File: config.mk
export PLATFORM = ihp-sg13g2
export DESIGN_NAME = header_miner_ctrl
export DESIGN_NICKNAME = d
export VERILOG_FILES = /design/src/rtl/header_miner_ctrl.sv
export SDC_FILE = /design/constraint.sdc
export NUM_CORES = 1
export LEC_CHECK = 0
export BUFFER_PORTS_ARGS = -buffer_cell sg13g2_buf_2
export CAP_MARGIN = 15
export CORE_UTILIZATION = 40
export CTS_BUF_LIST = sg13g2_buf_2
export CTS_CLUSTER_DIAMETER = 40
export DETAILED_ROUTE_END_ITERATION = 12
export MAX_ROUTING_LAYER = Metal4
export PLACE_DENSITY_LB_ADDON = 0.25
export SLEW_MARGIN = 20
export SYNTH_ARGS = -nofsm -noshare
export SYNTH_HDL_FRONTEND = slang
export SYNTH_SLANG_ARGS = --single-unit
File: constraint.sdc
create_clock -name clk -period 27.3 [get_ports clk]
set_input_delay 1.365 -clock clk [delete_from_list [all_inputs] [get_ports clk]]
set_output_delay 1.365 -clock clk [all_outputs]
set_load 0.02 [all_outputs]
File: src/rtl/header_miner_ctrl.sv
// Nonce-sweep controller for a sha256 core: loads an 80-byte header byte-serially,
// walks the little-endian nonce field and stops on the first hash meeting the zero mask.
module header_miner_ctrl #(
  parameter int ZBITS = 32
) (
  input  logic         clk,
  input  logic         rst,
  input  logic [7:0]   din,
  input  logic         din_valid,
  input  logic         go,
  input  logic         abort,
  output logic [639:0] block,
  output logic         sha_start,
  input  logic         sha_done,
  input  logic [255:0] sha_hash,
  output logic         loaded,
  output logic         busy,
  output logic         found,
  output logic         exhausted,
  output logic [31:0]  nonce_out
);

  typedef enum logic [2:0] {
    S_IDLE,
    S_HASH_START,
    S_HASH_WAIT,
    S_CHECK,
    S_FOUND,
    S_EXHAUSTED
  } state_e;

  localparam logic [255:0] ZMASK = (256'd1 << ZBITS) - 256'd1;

  state_e       state_q, state_d;
  logic [607:0] hdr_q, hdr_d;      // header bytes 0..75; bytes 76..79 live in n_q
  logic [6:0]   cnt_q, cnt_d;
  logic [31:0]  n_q, n_d;
  logic         loaded_q, loaded_d;
  logic         win_q, win_d;
  logic         start_q;
  logic         take;
  logic [9:0]   base;

  assign busy = (state_q == S_HASH_START) || (state_q == S_HASH_WAIT) || (state_q == S_CHECK);
  assign take = din_valid && !busy;
  assign base = 10'd607 - {cnt_q, 3'b000};

  // NOTE: every variable assigned here gets a default first, so no path can infer a latch.
  always_comb begin
    state_d  = state_q;
    hdr_d    = hdr_q;
    cnt_d    = cnt_q;
    n_d      = n_q;
    loaded_d = loaded_q;
    win_d    = win_q;

    if (take) begin
      if (cnt_q < 7'd76) begin
        hdr_d[base -: 8] = din;
      end else begin
        case (cnt_q)
          7'd76:   n_d[7:0]   = din;
          7'd77:   n_d[15:8]  = din;
          7'd78:   n_d[23:16] = din;
          7'd79:   n_d[31:24] = din;
          default: ;
        endcase
      end
      cnt_d = (cnt_q == 7'd79) ? 7'd0 : cnt_q + 7'd1;
      if (cnt_q == 7'd79)     loaded_d = 1'b1;
      else if (cnt_q == 7'd0) loaded_d = 1'b0;
    end

    unique case (state_q)
      S_IDLE:       if (go && loaded_q) state_d = S_HASH_START;
      S_HASH_START: state_d = S_HASH_WAIT;
      S_HASH_WAIT: begin
        if (sha_done) begin
          win_d   = ((sha_hash & ZMASK) == '0);
          state_d = S_CHECK;
        end
      end
      S_CHECK: begin
        if (win_q) begin
          state_d = S_FOUND;
        end else if (n_q == '1) begin
          state_d = S_EXHAUSTED;
        end else if (!abort) begin
          n_d     = n_q + 32'd1;
          state_d = S_HASH_START;
        end
      end
      S_FOUND, S_EXHAUSTED: begin
        // go uses the pre-edge loaded flag, even if a new byte 0 lands this cycle
        if (go && loaded_q)                      state_d = S_HASH_START;
        else if (go || (take && cnt_q == 7'd0))  state_d = S_IDLE;
      end
      default: state_d = S_IDLE;
    endcase

    if (abort) state_d = S_IDLE;
  end

  // NOTE: sequential state uses non-blocking assignments so every register samples pre-edge values.
  always_ff @(posedge clk or posedge rst) begin
    if (rst) begin
      state_q  <= S_IDLE;
      hdr_q    <= '0;
      cnt_q    <= '0;
      n_q      <= '0;
      loaded_q <= 1'b0;
      win_q    <= 1'b0;
      start_q  <= 1'b0;
    end else begin
      state_q  <= state_d;
      hdr_q    <= hdr_d;
      cnt_q    <= cnt_d;
      n_q      <= n_d;
      loaded_q <= loaded_d;
      win_q    <= win_d;
      start_q  <= (state_d == S_HASH_START);
    end
  end

  // start comes straight from a flop so it cannot glitch while the state decodes
  assign sha_start = start_q;
  assign block     = {hdr_q, n_q[7:0], n_q[15:8], n_q[23:16], n_q[31:24]};
  assign loaded    = loaded_q;
  assign found     = (state_q == S_FOUND);
  assign exhausted = (state_q == S_EXHAUSTED);
  assign nonce_out = n_q;

endmodule

* After elaboration in Yosys (flattened, before gate mapping) *
Cells that the tools add are included.

cells by class
  equality and inequality tests = 11
  multiplexer cells = 22
  shift-type cells = 2
  reductions and logical operators = 15
  magnitude comparators = 1
  add/sub/neg operators = 4

operator list
  operator                                                                  number
  8-bit by 12-bit variable shift with 615-bit output, first input constant  1
  8-bit by 12-bit indexed part select with 615-bit output                   1
  608-bit bitwise mux                                                       1
  256-bit zero test                                                         1
  32-bit two-way mux                                                        6
  32-bit by 1-bit adder with 32-bit output, second input constant           1
  32-bit equality test, second input constant                               1
  8-bit two-way mux                                                         4
  7-bit equality test, second input constant                                4
  3-bit two-way mux                                                         7
  3-bit case mux with 5 select lines                                        1
  10-bit negator with 12-bit output                                         1
  10-bit subtractor, first input constant                                   1
  7-bit by 1-bit adder with 7-bit output, second input constant             1
  7-bit zero test                                                           1
  7-bit less-than comparator, second input constant                         1
  7-bit two-way mux                                                         1
  3-bit by 1-bit equality test with 1-bit output, second input constant     2
  3-bit by 2-bit equality test with 1-bit output, second input constant     2
  3-bit equality test, second input constant                                2
  2-bit AND reduction                                                       3
  1-bit logical AND                                                         3
  3-bit zero test                                                           1
  1-bit logical OR                                                          3
  4 further kinds                                                           5

word-level totals
  register bits = 653
  input port bits = 270

* Logic depth before layout (Yosys ltp) *
Gate-level depths: netlist of the first run.

  depth after elaboration = 12
  gate-level depth with buffers = 12
  depth with buffers taken out = 6

* Worst setup path after synthesis of the first run *
No wires, ideal clock.

  kind = input-to-reg
  start point = input din_valid
  end point = register hdr_q[248]
  setup slack = 24.969 ns
  path buffers = 3
  cell stages on the path = 8
  data arrival time = 2.209 ns
  cell sequence = inv_1 > a21oi_1 > buf_2 > nand2_1 > buf_2 > nor4_1 > buf_2 > mux2_1

between the ends
  word-level cells in the longest chain between the ends = 2

RTL lines
  item                                  RTL line  RTL
  start, declared                       9         input logic din_valid,
  1-bit logical AND                     45        assign take = din_valid && !busy;
  2-bit AND reduction (no source line)  --
  end signal, assigned                  116       hdr_q <= hdr_d;
  end, declared                         35        logic [607:0] hdr_q, hdr_d;

No other way between the ends.
A chain may end at the register's enable or synchronous reset.

==> metrics, run 1 <==
Die Span Y=between 300 and 400 um; Worst Skew=0.04571 ns; R2R cell count=6; fin util=0.4721; number of buffers created by CTS=170; DR pass1 iterations=5; drt drc=0; sw power=approximately 0.84 mW; end of the worst hold path=hdr_q[36]$_DFFE_PP0P_; DRT iter0 DRCs=about 1400; Via Count=between 20000 and 25000; Max clock buf depth=4; RSZ-0062 raised after global routing=false; Cell Pwr Density=50.31 mW/mm2; DIE WIDTH=386.8 um; worst skew pair latency=around 0.74 ns; Tapcells=0; ratio of cells with drive above 1 in the final layout=0.2999; postcts setup bufs=0; port buffer count=722; Gate Count Post-Synth=around 2300; Avg WL per Cell=about 44 um; share of the synthesized area in the top cell type=0.6461; Hold Vio Cnt, Final=0; Mapped Avg Cell Area=21.64 um2; synthesized area=about 0.050 mm2; crit share post-route=0.1178; dpl hpwl=114200 um; pins over their fanout limit=2; Total Wirelength=143800 um; Yosys cell types=31; worst path required time=about 28 ns; Syn. warnings=1; status=finished with violations; Synth-to-Final Area Change=16.50%; Overflow after GRT=0; routability cong.=approximately 0.76; setup TNS=0 ns; worst r2r dst=hdr_q[240]$_DFFE_PP0P_; most frequent cells after synthesis=653 x dfrbpq_1, 369 x nand2_1, 354 x mux2_1, 286 x o21ai_1, 143 x buf_1; Slew headroom=0.4628; CTS tree=done; Synth area leaders=dfrbpq_1 65%, mux2_1 13%, nand2_1 5.4%; min Tclk post-route=3.217 ns; most common cell in the netlist=dfrbpq_1; hold depth=2; I/O pin cnt=947; switch share=0.2885; Sequential Power Share=0.608; FF+latch count, synth=approximately 650; violated checks=max-fanout violations; CP most frequent cell=buf_1; Rows=92; HP Start=hdr_q[36]$_DFFE_PP0P_; top_reg_cell synth=dfrbpq_1; first-pass GRT wire length=~200000 um; Total GRT Usage=0.1656; reg2reg start=cnt_q[4]$_DFFE_PP0P_; final antenna-violating net count=0; crit-path cells=buf_2 -> inv_1 -> buf_1 -> buf_1 -> buf_1 -> buf_1 -> buf_1 -> buf_1 -> buf_1 -> buf_1 -> buf_1; largest area contributor in the netlist=dfrbpq_1; fmax=about 0.31 GHz; Worst-Margin Slew=between 1 and 1.5 ns; nets=~3400; Slowest-stage cell, CP=buf_1; largest net degree at the start of global routing=17; internal power=slightly above 2 mW; CP Launch Type=primary input; maximum vdd drop=about 1.1 mV; crit path max fanout=8; CP arrival=roughly 3.8 ns; H-tree levels=5; Synthesized Nets=2558; DIE AREA=0.1496 mm2; Initial Util=0.4052; Final Max Slew Viols=0; reg2reg setup slack=~25 ns; sequential share of the synthesized area=0.6461; crit end category=async pin; vias per cell=6.329; Hold WS=a little under 0.3 ns; Combinational Power Share=0.250; leak pwr=approximately 4400 nW; core area=0.1222 mm2; Clock power frac=0.142; Resized cells post-CTS=0; vias in the first global route=21546; final setup vio count=0; crit path kind=primary input to async pin; initial antenna violation count=0; worst stage delay on the critical path=around 0.26 ns; hold_buf cts=0; Clk pin slew, worst setup/hold paths=approximately 0.080 ns; root buf cell=buf_2; Hold Crit Class=flop to flop; clock sink total=around 650; max-cap violations=0
[state kept, by name (all words and copies together), names as in the netlist]
| register | cells |
|---|---|
| loaded | 1 |
| sha_start | 1 |
| win_q | 1 |
| cnt_q | 7 |
| state_q | 3 |
| hdr_q | 608 |
| nonce_out | 32 |
[critical path, delay by kind of cell]
family	cells	cell delay, ns
buffers and inverters	11	2.38
[placed cells by master, fill, tap and decap left out, drive strengths merged]
master	count
a21oi	23
nand2b	17
xnor2	10
dfrbpq	653
or3	4
nand2	371
and3	4
inv	118
and2	18
a221oi	18
and4	7
nand3	28
nor2b	10
nor2	73
antennanp	1
nor4	18
o21ai	286
mux2	354
a22oi	10
a21o	6
or2	6
nand4	10
nor3	39
nand3b	3
buf	1158
[per-stage QoR]
| stage | power, mW | cells | cell area [um2] | worst slack, ns |
|---|---|---|---|---|
| 4_1_cts | 2.896 | 3244 | 57680 | 24.06 |
| 6_report | 2.902 | 3245 | 57680 | 24.08 |
| 3_5_place_dp | 2.519 | 2988 | 55400 | 23.30 |
| 5_1_grt | 3.003 | 3244 | 57680 | 23.99 |
| 2_1_floorplan | 2.205 | 2288 | 49510 | 14.78 |
| 3_3_place_gp | 2.505 | 2988 | 55400 | 23.34 |
[power groups by stage]
stage	sequential [mW]	combinational (mW)	clock [mW]
6_report	1.77	0.725	0.411
5_1_grt	1.78	0.776	0.446
4_1_cts	1.76	0.728	0.403
3_5_place_dp	1.79	0.728	0
3_3_place_gp	1.79	0.718	0
2_1_floorplan	1.94	0.263	0
[routing by layer]
metal | vias up | GRT usage | routed length, um
Metal5 | - | - | 0
Metal2 | 10156 | 0.2775 | 72350
Metal3 | 410 | 0.2078 | 68520
Metal1 | 9972 | - | -
Metal4 | 0 | 0.001146 | 2960
[cells by family (layout without fill, tap and decap cells)]
kind of cell,Yosys count,count (layout),synth area share
and+or+nand+nor,608,608,0.09993
other,0,1,0
DFF,653,653,0.6461
xor gates and xnor gates,10,10,0.002932
buffers and inverters,320,1276,0.05570
AOI/OAI and AO/OA,343,343,0.06562
muxes,354,354,0.1297
[layout make-up]
cell class	count	area (um2)
clock buffer	177	1606
fill	6991	64510
sequential	653	31990
inverter	39	212.3
timing repair buffer	981	8430
antenna	1	5.443
multi-input combinational	1315	14770
clock inverter	79	675.0
[how the worst max path moves through the flow]
stage / from / end / slack [ns]
after floorplan: rst / cnt_q[0]$_DFFE_PP0P_ / 14.78
after global routing: rst / hdr_q[137]$_DFFE_PP0P_ / 23.99
final: rst / hdr_q[137]$_DFFE_PP0P_ / 24.08
after global placement: rst / hdr_q[193]$_DFFE_PP0P_ / 23.34
after CTS: rst / hdr_q[137]$_DFFE_PP0P_ / 24.06
after detailed placement: rst / hdr_q[137]$_DFFE_PP0P_ / 23.30
No activity file was read; power rests on OpenSTA's default activity.
==> run 2: changes to the inputs <==
- clock period: 27.3 -> 2.71 ns (I/O delays scaled with it)
==> run 2 against run 1 <==
Against the previous run:
- combinational power grew to 10 times the previous value
- non-clock buffer count is 60 higher
- critical path depth decreased by 4
- critical path type is now flop to flop
- the run still ends with max-fanout violations unresolved
- clock skew increased by 0.0060 ns
- final cell count increased by 1.9%
- clock power grew to 10 times the previous value
- largest cell class unchanged
- flip-flop and latch count unchanged
- sequential power rose to 10 times the previous value
- register-to-register slack worse by 24 ns
- worst hold slack worse by 0.16 ns
==> metrics, run 2 (synthesis gave the netlist of run 1 again) <==
routability cong.=~0.77; min Tclk post-route=between 2 and 2.5 ns; first-pass GRT wire length=a little under 200000 um; pins over their fanout limit=1; worst path required time=roughly 3.3 ns; Die Span Y=between 300 and 400 um; ant diodes=0; worst slack at placement=0.4424 ns; Initial Util=0.4052; Final Max Slew Viols=0; Tapcells=0; storage element area=between 0.03 and 0.04 mm2; RSZ-0062 raised after global routing=false; crit end category=flop; Rows=92; H-tree levels=5; setup TNS=0 ns; crit share post-route=0.8489; dpl hpwl=between 100000 and 150000 um; fin util=0.4781; final antenna-violating net count=0; core area=~0.12 mm2; I/O pin cnt=around 950; commonest non-fill, non-tap cell in the layout=buf_2; postcts setup bufs=0; Cell Pwr Density=around 500 mW/mm2; nets=approximately 3500; DIE AREA=roughly 0.15 mm2; WP depth=7; root buf cell=buf_2; violated checks=max-fanout violations; worst skew pair latency=0.73 ns; Metal3 routed WL=about 70000 um; R2R cell count=7; Hold Crit Class=primary input to flop; Metal2 WL=72450 um; Worst Skew=approximately 0.052 ns; Max clock buf depth=4; Fill cells=7000; ratio of cells with drive above 1 in the final layout=0.2992; crit path kind=flop to flop; Hold Vio Cnt, Final=0; largest net degree at the start of global routing=17; Worst Path Buf+Inv=2; Worst-Margin Slew=between 0.6 and 0.7 ns; hold_buf cts=24; Resized cells post-CTS=0; Synth-to-Final Area Change=17.97%; leak pwr=approximately 4300 nW; CP Launch Type=flop; Clk pin slew, worst setup/hold paths=roughly 0.070 ns; routed length on Metal4=around 2500 um; Via Count=slightly above 20000; crit-path cells=buf_1 -> inv_1 -> a21oi_1 -> nand3_1 -> nor2_2 -> nand2_1 -> mux2_1; DR pass1 iterations=4; vias per cell=~6.3; port buffer count=between 700 and 800; max reg flops=between 600 and 700; status=finished with violations; CTS tree=done; clock sink total=roughly 650; Slew headroom=0.7278; Total Wirelength=between 100000 and 150000 um; fmax=0.4347 GHz; number of buffers created by CTS=about 170; worst stage delay on the critical path=roughly 0.48 ns; initial antenna violation count=0; Overflow after GRT=0; Total GRT Usage=0.1656; vias in the first global route=between 20000 and 25000; max-cap violations=0; crit path max fanout=8; Slowest-stage cell, CP=nand2_1; drt drc=0; delay-heaviest family, CP=simple AND/OR/NAND/NOR gates; Avg WL per Cell=between 40 and 50 um; CP arrival=around 2.9 ns; hold depth=4; largest register by flop count=hdr_q; multi-input combinational cell area=approximately 0.015 mm2; maximum vdd drop=10.19 mV; final setup vio count=0; most frequent cells in the layout=912 x buf_2, 653 x dfrbpq_1, 369 x nand2_1; setup ws final=around 0.41 ns; DRT iter0 DRCs=between 1000 and 1500; DIE WIDTH=386.8 um
run 2: worst register-to-register path, stage delays in order, from the launching register on:
cell and delay [ns]:
dfrbpq_1 0.20, buf_1 0.15, inv_1 0.08, a21oi_1 0.36
nand3_1 0.43, nor2_2 0.23, nand2_1 0.48, mux2_1 0.25
run 2: final timing paths:
check	from	endpoint	slack (ns)
worst max register to register	state_q[2]$_DFF_PP0_	hdr_q[267]$_DFFE_PP0P_	0.41
worst min-delay path	din[3]	hdr_q[99]$_DFFE_PP0P_	0.13
min in group asynchronous	rst	hdr_q[355]$_DFFE_PP0P_	0.15
worst min register to register	hdr_q[23]$_DFFE_PP0P_	hdr_q[23]$_DFFE_PP0P_	0.29
worst max-delay path	state_q[2]$_DFF_PP0_	hdr_q[267]$_DFFE_PP0P_	0.41
max in group asynchronous	rst	hdr_q[229]$_DFFE_PP0P_	1.70
run 2: power breakdown:
| group | internal (mW) | switching [mW] |
|---|---|---|
| sequential | 16.6 | 1.19 |
| clock | 1.50 | 2.59 |
| combinational | 2.71 | 4.60 |
run 2: final cells by class:
| cell class | instances | share of cell area |
|---|---|---|
| inverter | 39 | 0.003852 |
| multi-input combinational | 1315 | 0.2528 |
| clock inverter | 81 | 0.01162 |
| clock buffer | 177 | 0.02749 |
| sequential | 653 | 0.5476 |
| timing repair buffer | 1041 | 0.1566 |
run 2: per-layer routing:
metal,vias up,share of wire,track usage
Metal1,10106,-,-
Metal2,10297,0.50,0.2740
Metal3,372,0.48,0.2116
Metal4,0,0.017,0.0001676
Metal5,-,0,-
run 2: stage by stage:
step                instances  power [mW]  hold slack (ns)  instance area (um2)
finish                   3306       29.19           0.1270                58410
global route             3306       30.28         0.006514                58410
CTS                      3303       29.19          0.03418                58360
detailed placement       3021       25.37           0.2752                55690
global placement         3021       25.23           0.2722                55690
floorplan                2288       21.72           0.3041                49530
==> run 3: changes to the inputs <==
- ABC_AREA: default -> 1
- clock period: 2.71 -> 2.1 ns (I/O delays scaled with it)
==> run 3 against run 2 <==
Against the previous run:
- sequential share of layout area is 1.9 points lower
- clock power is 30% higher
- first-iteration DRC count is 3.5% higher
- synthesized cell count is 20% higher
- cell area is 3.6% higher
- the flow finishes with violations (max-fanout violations, negative setup slack)
- combinational power is 40% higher
- register-to-register slack worse by 0.47 ns
- critical endpoint is now nonce_out[18]$_DFF_PP0_
- sequential power is 33% higher
- largest power group unchanged
==> metrics, run 3 <==
internal power=27.37 mW; Hold Crit Class=primary input to flop; Initial Util=0.4039; vias per cell=5.905; worst path required time=~2.7 ns; largest area contributor in the netlist=dfrbpq_1; routability cong.=between 0.7 and 0.8; Tapcells=0; ratio of cells with drive above 1 in the final layout=0.3035; worst stage delay on the critical path=between 0.2 and 0.25 ns; port buffer count=roughly 720; Clk pin slew, worst setup/hold paths=~0.070 ns; Synthesized Nets=3013; routed length on Metal4=approximately 4500 um; dpl hpwl=115000 um; FF+latch count, synth=~650; Cell Pwr Density=between 600 and 700 mW/mm2; Worst-Margin Slew=about 0.48 ns; max reg flops=between 600 and 700; Total GRT Usage=0.1692; RSZ-0062 raised after global routing=true; CP arrival=2.76 ns; violated checks=max-fanout violations, negative setup slack; CTS tree=done; largest net degree at the start of global routing=17; switch share=0.3027; sequential share of the synthesized area=0.6509; Slew headroom=0.8095; Gate Count Post-Synth=approximately 2700; H-tree levels=5; delay-heaviest family, CP=buffers and inverters; Synth-to-Final Area Change=23.08%; Combinational Power Share=0.259; nets=~4100; I/O pin cnt=around 950; Rows=92; Avg WL per Cell=about 37 um; crit path kind=flop to flop; crit path max fanout=2; commonest non-fill, non-tap cell in the layout=buf_2; Die Span Y=385.5 um; drt drc=0; Metal3 routed WL=69040 um; DR pass1 iterations=5; status=finished with violations; clock sink total=653; Syn. warnings=1; CP Launch Type=flop; CP most frequent cell=buf_1; Clock power frac=0.136; worst skew pair latency=approximately 0.75 ns; Mapped Avg Cell Area=17.92 um2; max-cap violations=0; crit end category=flop; most common cell in the netlist=dfrbpq_1; initial antenna violation count=1; root buf cell=buf_2; DIE WIDTH=385.5 um; DIE AREA=approximately 0.15 mm2; Synth area leaders=dfrbpq_1 65%, o21ai_1 10%, nand2_1 9.4%; core area=0.1217 mm2; setup ws final=-0.06419 ns; sw power=roughly 12 mW; Slowest-stage cell, CP=dfrbpq_1; min Tclk post-route=roughly 2.2 ns; pins over their fanout limit=1; number of buffers created by CTS=about 170; Max clock buf depth=4; first-pass GRT wire length=between 200000 and 250000 um; worst slack at placement=-0.08976 ns; synthesized area=a little under 0.05 mm2; maximum vdd drop=approximately 16 mV; share of the synthesized area in the top cell type=0.6509; Hold Vio Cnt, Final=0; crit share post-route=1.031; Total Wirelength=between 100000 and 150000 um; final setup vio count=25; leak pwr=around 4100 nW; most frequent cells after synthesis=653 x dfrbpq_1, 637 x nand2_1, 559 x o21ai_1, 231 x buf_1, 206 x nor2_1; vias in the first global route=23761; most frequent cells in the layout=986 x buf_2, 653 x dfrbpq_1, 610 x nand2_1; fmax=roughly 0.46 GHz; Fill cells=about 7000; Total Power=approximately 39 mW; Metal2 WL=~72000 um; Overflow after GRT=0; final antenna-violating net count=0; DRT iter0 DRCs=approximately 1400; Via Count=between 20000 and 25000; Yosys cell types=28; top_reg_cell synth=dfrbpq_1; Top Layer Used=Metal4; Worst Skew=roughly 0.042 ns; largest register by flop count=hdr_q; Worst Path Buf+Inv=11; crit-path cells=nand2_2 -> nor3_2 -> nand4_1 -> buf_2 -> nor3_2 -> nand4_1 -> buf_2 -> nor3_2 -> nand4_1 -> buf_1 -> buf_1 -> buf_2 -> buf_1 -> buf_1 -> buf_1 -> buf_1 -> buf_1 -> buf_2 -> o21ai_1 -> nor2b_2 -> a21oi_2 -> nand2_2; Final Max Slew Viols=0; Sequential Power Share=0.604
[run 3: what timing repair did]
| action | CTS | global route |
|---|---|---|
| pin swaps | 0 | 4 |
| setup endpoints to repair | 32 | 260 |
| setup buffers | 18 | 22 |
| resized for setup | 6 | 48 |
| hold buffers | 31 | 8 |
| hold endpoints to repair | 274 | 24 |
| cloned | 0 | 0 |
[run 3: cell type report]
| class | count | area (um2) | area share |
|---|---|---|---|
| clock buffer | 177 | 1606 | 0.02654 |
| antenna | 1 | 5.443 | 0.00008998 |
| sequential | 653 | 31990 | 0.5288 |
| multi-input combinational | 1689 | 14350 | 0.2372 |
| timing repair buffer | 1233 | 11140 | 0.1841 |
| clock inverter | 82 | 702.2 | 0.01161 |
| inverter | 126 | 704.0 | 0.01164 |
[run 3: logic make-up after synthesis]
family,Yosys count,share of synthesized area
simple gates,1000,0.1576
xor+xnor,21,0.006202
flops,653,0.6509
mux,3,0.001107
buf+inv,401,0.05947
compound gates,665,0.1247
[run 3: final timing paths]
path	slack (ns)	end	depth (start not counted)	start
hold reg to reg	0.29	hdr_q[509]$_DFFE_PP0P_	2	hdr_q[509]$_DFFE_PP0P_
setup / recovery	-0.06	nonce_out[18]$_DFF_PP0_	22	nonce_out[1]$_DFF_PP0_
max in group asynchronous	0.89	hdr_q[70]$_DFFE_PP0P_	8	rst
setup reg to reg	-0.06	nonce_out[18]$_DFF_PP0_	22	nonce_out[1]$_DFF_PP0_
min in group asynchronous	0.44	hdr_q[74]$_DFFE_PP0P_	5	rst
hold / removal	0.14	nonce_out[0]$_DFF_PP0_	6	abort
[run 3: tightest hold or removal path, delay by kind of cell]
kind,cells,cell delay [ns]
buffers and inverters,3,0.52
AND/OR/NAND/NOR,2,0.17
AO/OA/AOI/OAI,1,0.04
[run 3: stage by stage]
stage	hold WS, ns	cell area (um2)	setup TNS (ns)	instances	utilization
2_1_floorplan	0.1577	49180	-12.99	2743	-
3_3_place_gp	0.2482	57050	-1.087	3622	0.4689
3_5_place_dp	0.2493	57050	-2.419	3622	0.4689
4_1_cts	0.004351	60030	0	3930	0.4933
5_1_grt	0.02941	60490	-6.189	3961	0.4971
6_report	0.1446	60490	-0.6402	3961	0.4971
[run 3: per-layer routing]
metal | global-route usage | vias up
Metal3 | 0.2111 | 509
Metal2 | 0.2822 | 11209
Metal4 | 0.004056 | 0
Metal5 | - | -
Metal1 | - | 11671
[run 3: power groups by stage]
stage / Sequential [mW] / Clock, mW / Combinational (mW)
final: 23.7 / 5.35 / 10.2
after global routing: 23.9 / 5.87 / 11.1
after CTS: 23.7 / 5.29 / 10.2
after detailed placement: 24.1 / 0 / 10.1
after global placement: 24.1 / 0 / 9.98
after floorplan: 25.6 / 0 / 3.09
